===== config.mk =====
export PLATFORM = ihp-sg13g2
export DESIGN_NAME = reg_writeback_stage
export DESIGN_NICKNAME = d
export VERILOG_FILES = /design/src/rtl/reg_writeback_stage_pkg.sv /design/src/rtl/reg_writeback_stage_load_formatter.sv /design/src/rtl/reg_writeback_stage.sv
export SDC_FILE = /design/constraint.sdc
export NUM_CORES = 1
export LEC_CHECK = 0
export BUFFER_PORTS_ARGS = -buffer_cell sg13g2_buf_2
export CAP_MARGIN = 15
export CORE_ASPECT_RATIO = 0.5
export CORE_MARGIN = 20
export CORE_UTILIZATION = 45
export CTS_BUF_LIST = sg13g2_buf_16
export DETAILED_ROUTE_END_ITERATION = 8
export MAX_ROUTING_LAYER = Metal4
export PLACE_DENSITY_LB_ADDON = 0.05
export SLEW_MARGIN = 20
export SYNTH_ARGS = -nofsm -noshare
export SYNTH_HDL_FRONTEND = slang
export SYNTH_SLANG_ARGS = --single-unit

===== constraint.sdc =====
create_clock -name clk -period 1.75 [get_ports clk]
set_input_delay 0.35 -clock clk [delete_from_list [all_inputs] [get_ports clk]]
set_output_delay 0.35 -clock clk [all_outputs]
set_load 0.01 [all_outputs]

===== src/rtl/reg_writeback_stage_pkg.sv =====
// Shared types for the writeback stage: source select, load type and FSM state.
package reg_writeback_stage_pkg;

  typedef enum logic [1:0] {
    SelAlu  = 2'b00,
    SelMem  = 2'b01,
    SelImm  = 2'b10,
    SelLink = 2'b11
  } wb_select_t;

  // Code 3'b111 is left unassigned and is treated as LW by the formatter.
  typedef enum logic [2:0] {
    LdLw  = 3'b000,
    LdLb  = 3'b001,
    LdLbu = 3'b010,
    LdLh  = 3'b011,
    LdLhu = 3'b100,
    LdLwl = 3'b101,
    LdLwr = 3'b110
  } load_type_t;

  typedef enum logic [0:0] {
    StIdle    = 1'b0,
    StWaitMem = 1'b1
  } wb_state_t;

  function automatic logic [31:0] sext8(input logic [7:0] b);
    return {{24{b[7]}}, b};
  endfunction

  function automatic logic [31:0] sext16(input logic [15:0] h);
    return {{16{h[15]}}, h};
  endfunction

endpackage


===== src/rtl/reg_writeback_stage_load_formatter.sv =====
// Combinational load aligner: little-endian byte/halfword extraction and LWL/LWR merge.
module reg_writeback_stage_load_formatter
  import reg_writeback_stage_pkg::*;
(
  input  logic [2:0]  i_load_type,
  input  logic [1:0]  i_byte_off,
  input  logic [31:0] i_mem_word,
  input  logic [31:0] i_rt_old,
  output logic [31:0] o_fmt_word
);

  logic [7:0]  w_byte;
  logic [15:0] w_half;
  logic [31:0] w_lwl;
  logic [31:0] w_lwr;

  always_comb begin
    w_byte = i_mem_word[7:0];
    w_lwl  = i_mem_word;
    w_lwr  = i_mem_word;
    unique case (i_byte_off)
      2'd0: begin
        w_byte = i_mem_word[7:0];
        w_lwl  = {i_mem_word[7:0], i_rt_old[23:0]};
        w_lwr  = i_mem_word;
      end
      2'd1: begin
        w_byte = i_mem_word[15:8];
        w_lwl  = {i_mem_word[15:0], i_rt_old[15:0]};
        w_lwr  = {i_rt_old[31:24], i_mem_word[31:8]};
      end
      2'd2: begin
        w_byte = i_mem_word[23:16];
        w_lwl  = {i_mem_word[23:0], i_rt_old[7:0]};
        w_lwr  = {i_rt_old[31:16], i_mem_word[31:16]};
      end
      2'd3: begin
        w_byte = i_mem_word[31:24];
        w_lwl  = i_mem_word;
        w_lwr  = {i_rt_old[31:8], i_mem_word[31:24]};
      end
      default: begin
        w_byte = i_mem_word[7:0];
        w_lwl  = i_mem_word;
        w_lwr  = i_mem_word;
      end
    endcase
  end

  // Halfword lane is picked by byte_off[1] alone; byte_off[0] is don't-care.
  assign w_half = i_byte_off[1] ? i_mem_word[31:16] : i_mem_word[15:0];

  always_comb begin
    o_fmt_word = i_mem_word;
    case (i_load_type)
      LdLb:    o_fmt_word = sext8(w_byte);
      LdLbu:   o_fmt_word = {24'd0, w_byte};
      LdLh:    o_fmt_word = sext16(w_half);
      LdLhu:   o_fmt_word = {16'd0, w_half};
      LdLwl:   o_fmt_word = w_lwl;
      LdLwr:   o_fmt_word = w_lwr;
      default: o_fmt_word = i_mem_word;
    endcase
  end

endmodule


===== src/rtl/reg_writeback_stage.sv =====
// Handshaked MIPS writeback stage with multi-cycle load wait and one-cycle register-file strobe.
// Sub-word load formatting is built only when WB_SUBWORD_EN is defined.
module reg_writeback_stage
  import reg_writeback_stage_pkg::*;
#(
  parameter int unsigned DATA_W     = 32,
  parameter int unsigned REG_ADDR_W = 5
) (
  input  logic                  clk,
  input  logic                  reset,
  input  logic                  in_valid,
  output logic                  in_ready,
  input  logic [1:0]            select,
  input  logic [2:0]            load_type,
  input  logic [1:0]            byte_off,
  input  logic [REG_ADDR_W-1:0] dest,
  input  logic [DATA_W-1:0]     aluout,
  input  logic [DATA_W-1:0]     signextend_data,
  input  logic [DATA_W-1:0]     link_pc,
  input  logic [DATA_W-1:0]     rt_old,
  input  logic [DATA_W-1:0]     mem_readdata,
  input  logic                  mem_readvalid,
  output logic                  reg_write_enable,
  output logic [REG_ADDR_W-1:0] reg_write_addr,
  output logic [DATA_W-1:0]     reg_write_data
);

  wb_state_t             r_state;
  wb_state_t             w_state_next;
  logic [REG_ADDR_W-1:0] r_dest;
  logic                  r_we;
  logic [REG_ADDR_W-1:0] r_addr;
  logic [DATA_W-1:0]     r_data;

  logic                  w_accept;
  logic                  w_done;
  logic [DATA_W-1:0]     w_result;
  logic [REG_ADDR_W-1:0] w_dest;
  logic [DATA_W-1:0]     w_mem_fmt;

  assign in_ready = (r_state == StIdle);
  assign w_accept = in_valid && in_ready;
  // Requests finishing in the acceptance cycle use live fields; waiting loads use latched ones.
  assign w_dest   = (r_state == StWaitMem) ? r_dest : dest;

`ifdef WB_SUBWORD_EN
  logic [2:0]        r_load_type;
  logic [1:0]        r_byte_off;
  logic [DATA_W-1:0] r_rt_old;
  logic [2:0]        w_fmt_load_type;
  logic [1:0]        w_fmt_byte_off;
  logic [DATA_W-1:0] w_fmt_rt_old;

  assign w_fmt_load_type = (r_state == StWaitMem) ? r_load_type : load_type;
  assign w_fmt_byte_off  = (r_state == StWaitMem) ? r_byte_off  : byte_off;
  assign w_fmt_rt_old    = (r_state == StWaitMem) ? r_rt_old    : rt_old;

  reg_writeback_stage_load_formatter u_load_formatter (
    .i_load_type (w_fmt_load_type),
    .i_byte_off  (w_fmt_byte_off),
    .i_mem_word  (mem_readdata),
    .i_rt_old    (w_fmt_rt_old),
    .o_fmt_word  (w_mem_fmt)
  );

  always_ff @(posedge clk or posedge reset) begin
    if (reset) begin
      r_load_type <= '0;
      r_byte_off  <= '0;
      r_rt_old    <= '0;
    end else if (w_accept) begin
      r_load_type <= load_type;
      r_byte_off  <= byte_off;
      r_rt_old    <= rt_old;
    end
  end
`else
  logic w_unused_subword;
  assign w_unused_subword = ^{load_type, byte_off, rt_old};
  assign w_mem_fmt        = mem_readdata;
`endif

  always_comb begin
    w_state_next = r_state;
    w_done       = 1'b0;
    w_result     = aluout;
    unique case (r_state)
      StIdle: begin
        if (in_valid) begin
          if (select == SelMem) begin
            if (mem_readvalid) begin
              w_done   = 1'b1;
              w_result = w_mem_fmt;
            end else begin
              w_state_next = StWaitMem;
            end
          end else begin
            w_done = 1'b1;
            case (select)
              SelImm:  w_result = signextend_data;
              SelLink: w_result = link_pc;
              default: w_result = aluout;
            endcase
          end
        end
      end
      StWaitMem: begin
        if (mem_readvalid) begin
          w_done       = 1'b1;
          w_result     = w_mem_fmt;
          w_state_next = StIdle;
        end
      end
      default: w_state_next = StIdle;
    endcase
  end

  always_ff @(posedge clk or posedge reset) begin
    if (reset) begin
      r_state <= StIdle;
      r_dest  <= '0;
      r_we    <= 1'b0;
      r_addr  <= '0;
      r_data  <= '0;
    end else begin
      r_state <= w_state_next;
      // Register $zero is never written, but its data is still captured.
      r_we    <= w_done && (w_dest != '0);
      if (w_done) begin
        r_addr <= w_dest;
        r_data <= w_result;
      end
      if (w_accept) begin
        r_dest <= dest;
      end
    end
  end

  assign reg_write_enable = r_we;
  assign reg_write_addr   = r_addr;
  assign reg_write_data   = r_data;

endmodule


# After elaboration in Yosys (flattened, before gate mapping)
# Cells that the tools add are included.
[word_totals]
elab_cells = 26
in_bits = 176
reg_bits = 44
output_inout_bits = 39
[classes]
n_eq_ne = 3
bitwise_logic = 1
n_mux = 14
n_reduce_logical = 3
[op_table]
columns = ["cell", "n"]
rows = [
  ["$pmux W32 S2", 2],
  ["$mux W32", 3],
  ["$mux W1", 6],
  ["$mux W5", 1],
  ["$reduce_bool A5 Y1", 1],
  ["$eq A2 B2 Y1 const B", 2],
  ["$pmux W1 S2", 2],
  ["$eq A2 B1 Y1 const B", 1],
  ["$logic_and A1 B1 Y1", 2],
  ["$not A1 Y1", 1],
]

# Depth between registers and ports, before layout
# Gate-level depths: netlist of the first run.
[depth]
ltp_word = 5
ltp_mapped = 7
ltp_nobuf = 4

# Worst setup path before layout of the first run
# OpenSTA, ideal clock, no wires.
[synth_path]
path_type = "input-to-reg"
from = "input port select[1]"
to = "register r_data[10], in the netlist reg_write_data[10]"
setup_slack_ps = 664
arrival_ps = 958
t_required_ps = 1622
setup_ps = 128
path_stages = 5
path_buffers = 1
path_cell_list = "nand2b_2 o21ai_1 buf_8 a21oi_1 a22oi_1"
[synth_via]
elab_chain_len = 5
word_cells_on_any_way = 10
classes_between = "3 x eq/ne; 7 x mux"
[synth_rtl]
columns = ["item", "line", "text"]
rows = [
  ["start: declaration", "reg_writeback_stage.sv:13", "input logic [1:0] select,"],
  ["$eq A2 B2 Y1", "reg_writeback_stage.sv:99", "case (select)"],
  ["$pmux W32 S2", "reg_writeback_stage.sv:99", ""],
  ["$mux W32", "reg_writeback_stage.sv:90", "if (select == SelMem) begin"],
  ["$mux W32", "reg_writeback_stage.sv:89", "if (in_valid) begin"],
  ["$pmux W32 S2", "reg_writeback_stage.sv:87", "unique case (r_state)"],
  ["end signal: assignment", "reg_writeback_stage.sv:131", "r_data <= w_result;"],
  ["end: declaration", "reg_writeback_stage.sv:33", "logic [DATA_W-1:0] r_data;"],
]
# Parallel ways exist; a longest one is shown, timed or not.
# A chain may end at the register's enable or synchronous reset.

# Final worst setup path of the first run
[layout_path]
from = "register r_state"
to = "register r_data[18], in the netlist reg_write_data[18]"
[layout_via]
elab_chain_len = 2
word_cells_on_any_way = 3
classes_between = "2 x mux; 1 x bitwise"
[layout_rtl]
columns = ["item", "line", "text"]
rows = [
  ["start: declaration", "reg_writeback_stage.sv:28", "wb_state_t r_state;"],
  ["start signal: assignment", "reg_writeback_stage.sv:120", "r_state <= StIdle;"],
  ["start signal: assignment", "reg_writeback_stage.sv:126", "r_state <= w_state_next;"],
  ["$not A1 Y1", "-", ""],
  ["$pmux W32 S2 / $pmux W1 S2 (equally long branches)", "reg_writeback_stage.sv:87", ""],
]
# Parallel ways exist; a longest one is shown, timed or not.

==> summary.txt, run 1 <==
Run status
  – Status: finished clean

Cells and area
  – Nets: 763
  – Layout area overhead: 40.2%
  – Commonest non-fill, non-tap cell in the layout: buf_2
  – Fillers: 594
  – Share of layout cells above drive strength 1: around 34%
  – N_diodes: 0
  – Most frequent cells in the layout: 185 x buf_2, 64 x a21oi_1, 47 x a22oi_1

STA
  – Setup total negative slack: 0 ns
  – Max-fanout violation count: 0
  – Hold WS: 0.280 ns
  – Worst slew margin: 87.8%
  – Hold Vio Cnt, Final: 0
  – RSZ-0062 raised after global routing: false
  – Worst-Margin Slew: 0.307 ns
  – Clock Skews: approximately 0.0022 ns
  – Setup violators final: 0
  – F_max: 0.731 GHz
  – Slew Viols, Final: 0
  – Fin crit period: 1.37 ns
  – Final Cycle Share: ~78%

Setup path
  – Critical path startpoint: r_state
  – R2R depth: 7
  – Critical-path maximum fanout: 8
  – Flop-to-flop setup slack: 0.38 ns
  – CP arrival: approximately 1.4 ns
  – Setup CP Type: reg -> reg
  – Setup crit start kind: flip-flop
  – R2R Path Start: r_state
  – R2R Path End: reg_write_data[18]
  – Worst setup EP type: flip-flop
  – Worst EP required: 1.77 ns
  – Worst Setup EP: reg_write_data[18]

Logic synthesis
  – Register area share after synthesis: 40.3%
  – Flops & latches, synth: 44
  – Mapped Area: 0.00536 sq mm
  – Syn Nets: around 550
  – Syn avg cell area: 14.2 sq um
  – Cell variety after synth: 23
  – Syn. warnings: 1
  – Post-Syn Instances: 377

Routing
  – WL Metal2: 7.21 mm
  – Post-route DRC: 0
  – DR pass1 iterations: 4
  – Routed wl Metal4: 206 um
  – DR iter-0 viols: around 110
  – WL final: around 15 mm
  – Vias/cell: 5.44
  – Drt wl/cell: approximately 26 um
  – Metal3 WL post-DR: 7.68 mm
  – Vias post-DR: 3202
  – Post-route ant nets: 0

Floorplanning
  – Core Rows: 19
  – Die area: 0.0228 sq mm
  – Die Span Y: 117 um
  – Core ar.: 0.0111 sq mm
  – I/O pins: 215
  – Tapcell count: 0
  – Die Width: around 190 um
  – Initial Util: between 40% and 50%

GRT
  – All-Layer GR Usage: 12.1%
  – Largest net degree at the start of global routing: 9
  – Gr ovfl total: 0
  – Vias in the first global route: around 3500
  – Initial antenna violation count: 0
  – First-pass GRT wire length: about 23 mm

Place
  – DP Wirelength: ~13 mm
  – GPL Wtd Cong: 0.763
  – PortBufs: 177

Pwr
  – Clock Power Share: 32.7%
  – VDD IR max: 4.05 mV
  – Sw frac: about a fifth
  – Leakage power: 273 nW
  – Logic pwr share: 18.8%
  – Internal: 2.61 mW
  – Share of power burned in registers: 48.5%
  – P per Cell Area: 436 mW/mm^2
  – NetSw: 0.668 mW
  – Overall Power: 3.28 mW

CTS
  – Post-CTS Setup Repair Bufs: 0
  – CTS buffer count: 9
  – Clock-pin slew on the worst setup and hold paths: 0.02 ns
  – Clk Latency, worst-skew pair: 0.16 ns
  – CTS tree: done
  – Num Clock Sinks: 44
  – Root Buffer: buf_16
  – Post-cts sizing count: 0
  – Clk buf depth: 2
  – H-tree depth: 3
  – Hold Buf Count CTS: 0

Job
  – # Max-Cap Violations: 0

Hold path
  – Tightest Hold Check Type: reg -> reg
-- stage by stage --
stage	utilization, %	worst slack, ns	std cells	cell area, sq um
floorplan	-	0.424	377	5360
global placement	64.0	0.293	576	7080
detailed placement	64.0	0.284	576	7080
CTS	67.9	0.366	589	7510
global route	67.9	0.232	589	7510
finish	67.9	0.382	589	7510
-- routing by layer --
metal	vias up	part of all wire [%]	global-route usage, %
Metal5	-	0	-
Metal4	0	1.4	0
Metal3	39	51	16.0
Metal2	1416	48	19.3
Metal1	1747	-	-
-- critical path, stage by stage, from the launching register on --
cell	delay (ns)
dfrbpq_1	0.25
buf_1	0.16
nor2b_1	0.05
o21ai_1	0.14
buf_1	0.20
buf_1	0.22
a21oi_1	0.10
a22oi_1	0.10
-- power groups by stage --
stage          logic, mW  registers (mW)  clock network (mW)
2_1_floorplan      0.289            1.62                   0
3_3_place_gp       0.613            1.59                   0
3_5_place_dp       0.621            1.60                   0
4_1_cts            0.622            1.59                1.08
5_1_grt            0.686            1.60                1.11
6_report           0.618            1.59                1.07
-- Yosys cell counts --
library cell | count | area share (%)
a21oi_1 | 64 | 11
a21oi_2 | 1 | 0.27
a221oi_1 | 2 | 0.54
a22oi_1 | 47 | 9.5
and2_1 | 36 | 6.1
buf_1 | 16 | 2.2
buf_2 | 10 | 1.7
buf_4 | 3 | 0.81
buf_8 | 1 | 0.44
dfrbpq_1 | 44 | 40
inv_1 | 31 | 3.2
inv_2 | 2 | 0.27
mux2_1 | 25 | 8.5
nand2_1 | 24 | 3.3
nand2_2 | 1 | 0.20
nand2b_1 | 32 | 5.4
nand2b_2 | 1 | 0.27
nand3b_1 | 1 | 0.24
nor2_1 | 3 | 0.41
nor2b_1 | 3 | 0.51
nor4_1 | 2 | 0.41
o21ai_1 | 12 | 2.0
or2_1 | 16 | 2.7
-- worst min-delay path by stage --
stage,start,end,depth (start not counted)
3_5_place_dp,reg_write_addr[1],reg_write_addr[1],2
5_1_grt,reg_write_data[0],reg_write_data[0],2
3_3_place_gp,reg_write_data[30],reg_write_data[30],2
4_1_cts,reg_write_data[0],reg_write_data[0],2
2_1_floorplan,reg_write_addr[1],reg_write_addr[1],2
6_report,reg_write_data[0],reg_write_data[0],2
-- cells by family after synthesis --
group / count (synthesis) / share of synthesized area [%]
AO/OA/AOI/OAI: 126 / 23.2
AND/OR/NAND/NOR: 119 / 19.5
buffers and inverters: 63 / 8.54
flip-flops: 44 / 40.3
multiplexers: 25 / 8.47
-- flip-flops by register name, summed over array words and instances, names as in the netlist --
signal and flops:
reg_write_data 32, r_dest 5, reg_write_addr 5, r_state 1, reg_write_enable 1
-- cell type report --
cell class / count / area (sq um) / share of cell area [%]
inverters: 33 / 183 / 2.44
flip-flops and latches: 44 / 2160 / 28.7
clock buffers: 9 / 408 / 5.44
clock inverters: 4 / 21.8 / 0.290
multi-input cells: 270 / 2740 / 36.5
repair buffers: 229 / 2000 / 26.6
(Power assumes the default switching activity.)
==> run 2: changes to the inputs <==
Clock period 1.75 ns to 1.3 ns, I/O delays scaled along.
==> run 2 against run 1 <==
Cell count is 0.85% higher. First-iteration DRC count is 8.8% higher. Global-route usage is 0.24 points lower. Critical endpoint is now reg_write_data[15].
==> summary.txt, run 2 (same netlist as run 1, synthesis figures left out) <==
Run status
  – Status: finished clean

Cells and area
  – Nets: 768 (+0.66%)
  – Register area: 0.00216 sq mm (unchanged)
  – Fillers: 594 (unchanged)
  – N_diodes: 0 (unchanged)
  – Multi-input combinational cell area: 0.00274 sq mm (unchanged)
  – Most frequent cells in the layout: 190 x buf_2, 64 x a21oi_1, 47 x a22oi_1
  – Max FFs per register: 32 (unchanged)
  – Commonest non-fill, non-tap cell in the layout: buf_2
  – Share of layout cells above drive strength 1: 35.0% (+1.2 points)
  – Layout area overhead: 41.9%

Floorplanning
  – Die Width: 194 um (unchanged)
  – Tapcell count: 0 (unchanged)
  – Core ar.: 0.0111 sq mm (unchanged)
  – Die Span Y: 117 um (unchanged)
  – Core Rows: 19 (unchanged)
  – I/O pins: 215 (unchanged)
  – Die area: 0.0228 sq mm (unchanged)
  – Initial Util: 48.4% (unchanged)

Setup path
  – CP bufs+invs: 2 (-1)
  – Worst EP required: 1.33 ns (-0.44 ns)
  – CP arrival: 1.14 ns (-0.25 ns)
  – Slowest cell on the critical path: dfrbpq_1
  – CP Cell Sequence: nor2b_1 > o21ai_1 > buf_1 > buf_2 > a22oi_1 > a22oi_1
  – Most common cell on crit path: a22oi_1
  – Largest stage delay, worst path: 0.24 ns (about the same)
  – Setup CP Type: reg -> reg
  – Setup crit start kind: flip-flop
  – Crit-path leading delay family: compound AO/OA/AOI/OAI gates
  – Worst setup EP type: flip-flop
  – Critical-path maximum fanout: 8 (unchanged)

STA
  – Hold Vio Cnt, Final: 0 (unchanged)
  – Setup violators final: 0 (unchanged)
  – Worst slew margin: 88.3% (+0.57 points)
  – RSZ-0062 raised after global routing: false
  – Worst-Margin Slew: 0.293 ns (-0.0143 ns)
  – Fin crit period: 1.11 ns (-0.253 ns)
  – Hold WS: 0.283 ns (+0.00289 ns)
  – Fin worst setup slack: 0.185 ns (-0.197 ns)
  – Clock Skews: 0.00308 ns (+0.000835 ns)
  – Max-fanout violation count: 0 (unchanged)
  – Setup total negative slack: 0 ns (unchanged)
  – F_max: 0.897 GHz (+23%)
  – Final Cycle Share: 85.8% (+7.6 points)
  – Slew Viols, Final: 0 (unchanged)

Hold path
  – Tightest Hold Check Type: reg -> reg

Routing
  – Vias/cell: 5.34 (-1.9%)
  – WL final: 15.0 mm (-0.78%)
  – DR pass1 iterations: 4 (unchanged)
  – Post-route DRC: 0 (unchanged)
  – Post-route ant nets: 0 (unchanged)
  – Vias post-DR: 3169 (-1.0%)
  – DR iter-0 viols: 123 (+8.8%)
  – Drt wl/cell: 25.2 um (-1.6%)

Job
  – # Max-Cap Violations: 0 (unchanged)

GRT
  – First-pass GRT wire length: 22.4 mm (-1.6%)
  – Largest net degree at the start of global routing: 9 (unchanged)
  – All-Layer GR Usage: 11.9% (-0.24 points)
  – Vias in the first global route: 3431 (-2.3%)
  – Gr ovfl total: 0 (unchanged)
  – Initial antenna violation count: 0 (unchanged)

CTS
  – CTS tree: done
  – Root Buffer: buf_16
  – Post-CTS Setup Repair Bufs: 0 (unchanged)
  – Num Clock Sinks: 44 (unchanged)
  – Hold Buf Count CTS: 0 (unchanged)
  – Clk Latency, worst-skew pair: 0.16 ns (about the same)
  – CTS buffer count: 9 (unchanged)
  – H-tree depth: 3 (unchanged)
  – Clk buf depth: 2 (unchanged)
  – Clock-pin slew on the worst setup and hold paths: 0.02 ns (about the same)
  – Post-cts sizing count: 0 (unchanged)

Place
  – GPL Wtd Cong: 0.759 (-0.46%)
  – PortBufs: 177 (unchanged)
  – DP Worst Slack: 0.00656 ns (-0.277 ns)
  – DP Wirelength: 12.9 mm (about the same)

Pwr
  – P per Cell Area: 580 mW/mm^2 (+33%)
  – VDD IR max: 18.4 mV (+350%)
  – Leakage power: 267 nW (-2.0%)
==> run 2: changes by cell type in the layout (fill, tap and decap cells not counted) <==
| cell | delta |
|---|---|
| buf_4 | +2 |
| buf_8 | +2 |
| buf_2 | +5 |
| buf_1 | -4 |
==> run 2: report_power, final <==
group          total (mW)  switching [mW]  internal (mW)
clock                1.43           0.414           1.01
sequential           2.14          0.0700           2.07
combinational       0.840           0.403          0.437
==> run 2: cell type report <==
class                           count  share of cell area, %
Multi-Input combinational cell    270                   36.1
Timing Repair Buffer              234                   27.5
Inverter                           33                   2.41
Sequential cell                    44                   28.4
Clock inverter                      4                  0.286
Clock buffer                        9                   5.37
==> run 2: final timing paths <==
path                                    from            endpoint  slack, ns  cells after the start
min reg2reg                reg_write_addr[1]   reg_write_addr[1]       0.28                      2
max                                  r_state  reg_write_data[15]       0.19                      6
min                        reg_write_addr[1]   reg_write_addr[1]       0.28                      2
max reg2reg                          r_state  reg_write_data[15]       0.19                      6
min in group asynchronous              reset   reg_write_addr[1]       0.45                      3
max in group asynchronous              reset  reg_write_data[27]       0.53                      4
==> run 2: per-layer routing <==
| metal | routed length, um | GRT usage, % |
|---|---|---|
| Metal4 | 101 | 0 |
| Metal2 | 7350 | 19.0 |
| Metal3 | 7540 | 15.6 |
| Metal5 | 0 | - |
==> run 2: worst min-delay path, stage by stage, from the launching register on <==
cell and delay [ns]:
dfrbpq_1 0.17, nand2_1 0.04, o21ai_1 0.04
==> run 2: per-stage QoR <==
| stage | cell area [sq um] | utilization [%] | instances | total power [mW] |
|---|---|---|---|---|
| 3_5_place_dp | 7170 | 64.8 | 581 | 3.00 |
| 3_3_place_gp | 7170 | 64.8 | 581 | 2.99 |
| 6_report | 7600 | 68.7 | 594 | 4.41 |
| 4_1_cts | 7600 | 68.7 | 594 | 4.44 |
| 5_1_grt | 7600 | 68.7 | 594 | 4.57 |
| 2_1_floorplan | 5360 | - | 377 | 2.57 |
==> run 3: changes to the inputs <==
Settings changed: ABC_AREA set to 1, CORE_UTILIZATION 45 to 48, SKIP_LAST_GASP set to 1.
==> run 3 against run 2 <==
Via count rose by 12%. Final area is 7.8% higher. Largest power group unchanged. Count of clock-buffer cells in the layout did not move. Utilization shrank 1.3 points.
==> summary.txt, run 3 <==
GRT
  – Largest net degree at the start of global routing: 9 (unchanged)
  – Gr ovfl total: 0 (unchanged)
  – Initial antenna violation count: 0 (unchanged)
  – First-pass GRT wire length: 24.5 mm (+9.6%)
  – Vias in the first global route: 3683 (+7.3%)
  – All-Layer GR Usage: 12.6% (+0.78 points)

CTS
  – H-tree depth: 3 (unchanged)
  – Root Buffer: buf_16
  – Clk buf depth: 2 (unchanged)
  – Hold Buf Count CTS: 0 (unchanged)
  – CTS buffer count: 9 (unchanged)
  – Num Clock Sinks: 44 (unchanged)
  – Post-cts sizing count: 0 (unchanged)
  – Post-CTS Setup Repair Bufs: 0 (unchanged)
  – CTS tree: done
  – Clock-pin slew on the worst setup and hold paths: 0.02 ns (about the same)
  – Clk Latency, worst-skew pair: 0.16 ns (about the same)

Setup path
  – Setup crit start kind: flip-flop
  – Critical-path maximum fanout: 7 (-1)
  – Worst setup EP type: flip-flop
  – CP arrival: 1.25 ns (+0.11 ns)
  – Setup CP Type: reg -> reg
  – Worst EP required: 1.35 ns (+0.02 ns)

Cells and area
  – Most frequent cells in the layout: 188 x buf_2, 140 x nand2_1, 62 x nor2_1
  – N_diodes: 0 (unchanged)
  – Design area: 0.00820 sq mm (+7.8%)
  – Max FFs per register: 32 (unchanged)
  – Layout area overhead: 31.3%
  – Commonest non-fill, non-tap cell in the layout: buf_2
  – Nets: 874 (+14%)
  – Share of layout cells above drive strength 1: 33.1% (-1.9 points)
  – Fin cells: 700 (+18%)
  – Fillers: 694 (+17%)

Floorplanning
  – Core ar.: 0.0122 sq mm (+9.9%)
  – Die area: 0.0243 sq mm (+6.7%)
  – Initial Util: 51.4% (+3.0 points)
  – Core Rows: 20 (+1)
  – Die Width: 201 um (+3.6%)
  – Tapcell count: 0 (unchanged)
  – Die Span Y: 121 um (+3.0%)
  – I/O pins: 215 (unchanged)

Hold path
  – Tightest Hold Check Type: in -> reg

Routing
  – Vias/cell: 5.06 (-5.2%)
  – Drt wl/cell: 24.1 um (-4.3%)
  – Vias post-DR: 3539 (+12%)
  – DR iter-0 viols: 134 (+8.9%)
  – WL final: 16.9 mm (+13%)
  – Post-route DRC: 0 (unchanged)
  – DR pass1 iterations: 4 (unchanged)
  – Post-route ant nets: 0 (unchanged)

STA
  – Max-fanout violation count: 0 (unchanged)
  – Setup violators final: 0 (unchanged)
  – Setup total negative slack: 0 ns (unchanged)
  – Worst-Margin Slew: 0.245 ns (-0.0475 ns)
  – Hold Vio Cnt, Final: 0 (unchanged)
  – Final Cycle Share: 92.3% (+6.6 points)
  – Slew Viols, Final: 0 (unchanged)
  – Clock Skews: 0.00146 ns (-0.00162 ns)
  – F_max: 0.833 GHz (-7.1%)
  – Worst slew margin: 90.2% (+1.9 points)
  – Fin crit period: 1.20 ns (+0.0858 ns)
  – RSZ-0062 raised after global routing: false

Place
  – Dpl cell area: 0.00777 sq mm (+8.3%)
  – PortBufs: 177 (unchanged)
  – GPL Wtd Cong: 0.714 (-6.0%)
  – DP Wirelength: 14.3 mm (+11%)
  – Post-Place Cells: 687 (+18%)

Logic synthesis
  – Syn Nets: 665 (+20%)
  – Most used DFF post-synth: dfrbpq_1
  – Most frequent cell after synthesis: nand2_1
  – Synth top cells by count: 140 x nand2_1, 62 x nor2_1, 51 x nand3_1
  – Synth area leader: dfrbpq_1
  – Post-Syn Instances: 489 (+30%)
  – Top cells by area, synth: dfrbpq_1 35%, nand2_1 16%, nand3_1 7.4%
  – Syn avg cell area: 12.8 sq um (-10%)
  – Mapped Area: 0.00625 sq mm (+17%)
  – Top cell type's share of synthesized area: 34.5% (-5.7 points)
  – Flops & latches, synth: 44 (unchanged)
  – Register area share after synthesis: 34.5% (-5.7 points)
  – Syn. warnings: 1 (unchanged)
  – Cell variety after synth: 24 (+4.3%)

Pwr
  – Leakage power: 293 nW (+9.6%)
  – VDD IR max: 8.41 mV (-54%)
  – P per Cell Area: 549 mW/mm^2 (-5.3%)

Run status
  – Status: finished clean

Job
  – # Max-Cap Violations: 0 (unchanged)
==> run 3: final timing paths <==
| path | slack [ns] | endpoint | cells past startpoint | start |
|---|---|---|---|---|
| max reg2reg | 0.1 | reg_write_data[21] | 7 | r_state |
| min | 0.28 | reg_write_data[6] | 3 | aluout[6] |
| min reg2reg | 0.30 | r_dest[2] | 2 | r_dest[2] |
| max | 0.1 | reg_write_data[21] | 7 | r_state |
| max in group asynchronous | 0.55 | reg_write_data[19] | 4 | reset |
| min in group asynchronous | 0.47 | reg_write_data[22] | 3 | reset |
==> run 3: cell type report <==
cell class                      instances  area, sq um  share of cell area (%)
Sequential cell                        44         2160                    26.3
Inverter                               32          198                    2.41
Timing Repair Buffer                  229         2090                    25.5
Multi-Input combinational cell        382         3320                    40.5
Clock buffer                            9          408                    4.98
Clock inverter                          4         21.8                   0.266
==> run 3: where the power goes <==
part           switching (mW)  internal, mW  total, mW
registers              0.0698          2.07       2.14
logic                   0.455         0.466      0.922
clock network           0.430          1.01       1.44
total                   0.955          3.55       4.50
==> run 3: cells by family after synthesis <==
| kind of cell | after synthesis | share of synthesized area [%] |
|---|---|---|
| simple gates | 322 | 41.6 |
| compound gates | 42 | 6.39 |
| mux | 18 | 5.23 |
| flops | 44 | 34.5 |
| buf+inv | 63 | 12.3 |
==> run 3: layer usage <==
layer	vias to the layer above	routed length, um	track usage, %	share of wire [%]
Metal5	-	0	-	0
Metal4	0	303	0	1.8
Metal3	52	7620	15.1	45
Metal2	1497	8970	22.0	53
Metal1	1990	-	-	-
==> run 3: critical path, cell delays in order, from the launching register on <==
cell      delay (ns)
dfrbpq_1        0.30
nor2_2          0.15
a21oi_2         0.12
nand2_2         0.16
buf_2           0.16
nand2_1         0.05
nor2b_1         0.11
nor2b_1         0.04
==> run 3: stage by stage <==
step	util (%)	hold slack (ns)	power, mW	setup WS (ns)
after global routing	67.4	0.275	4.68	0.0173
after global placement	63.9	0.291	3.05	0.0432
after detailed placement	63.9	0.294	3.07	0.00255
after floorplan	-	0.281	2.68	0.0644
final	67.4	0.282	4.50	0.0995
after CTS	67.4	0.271	4.53	0.102
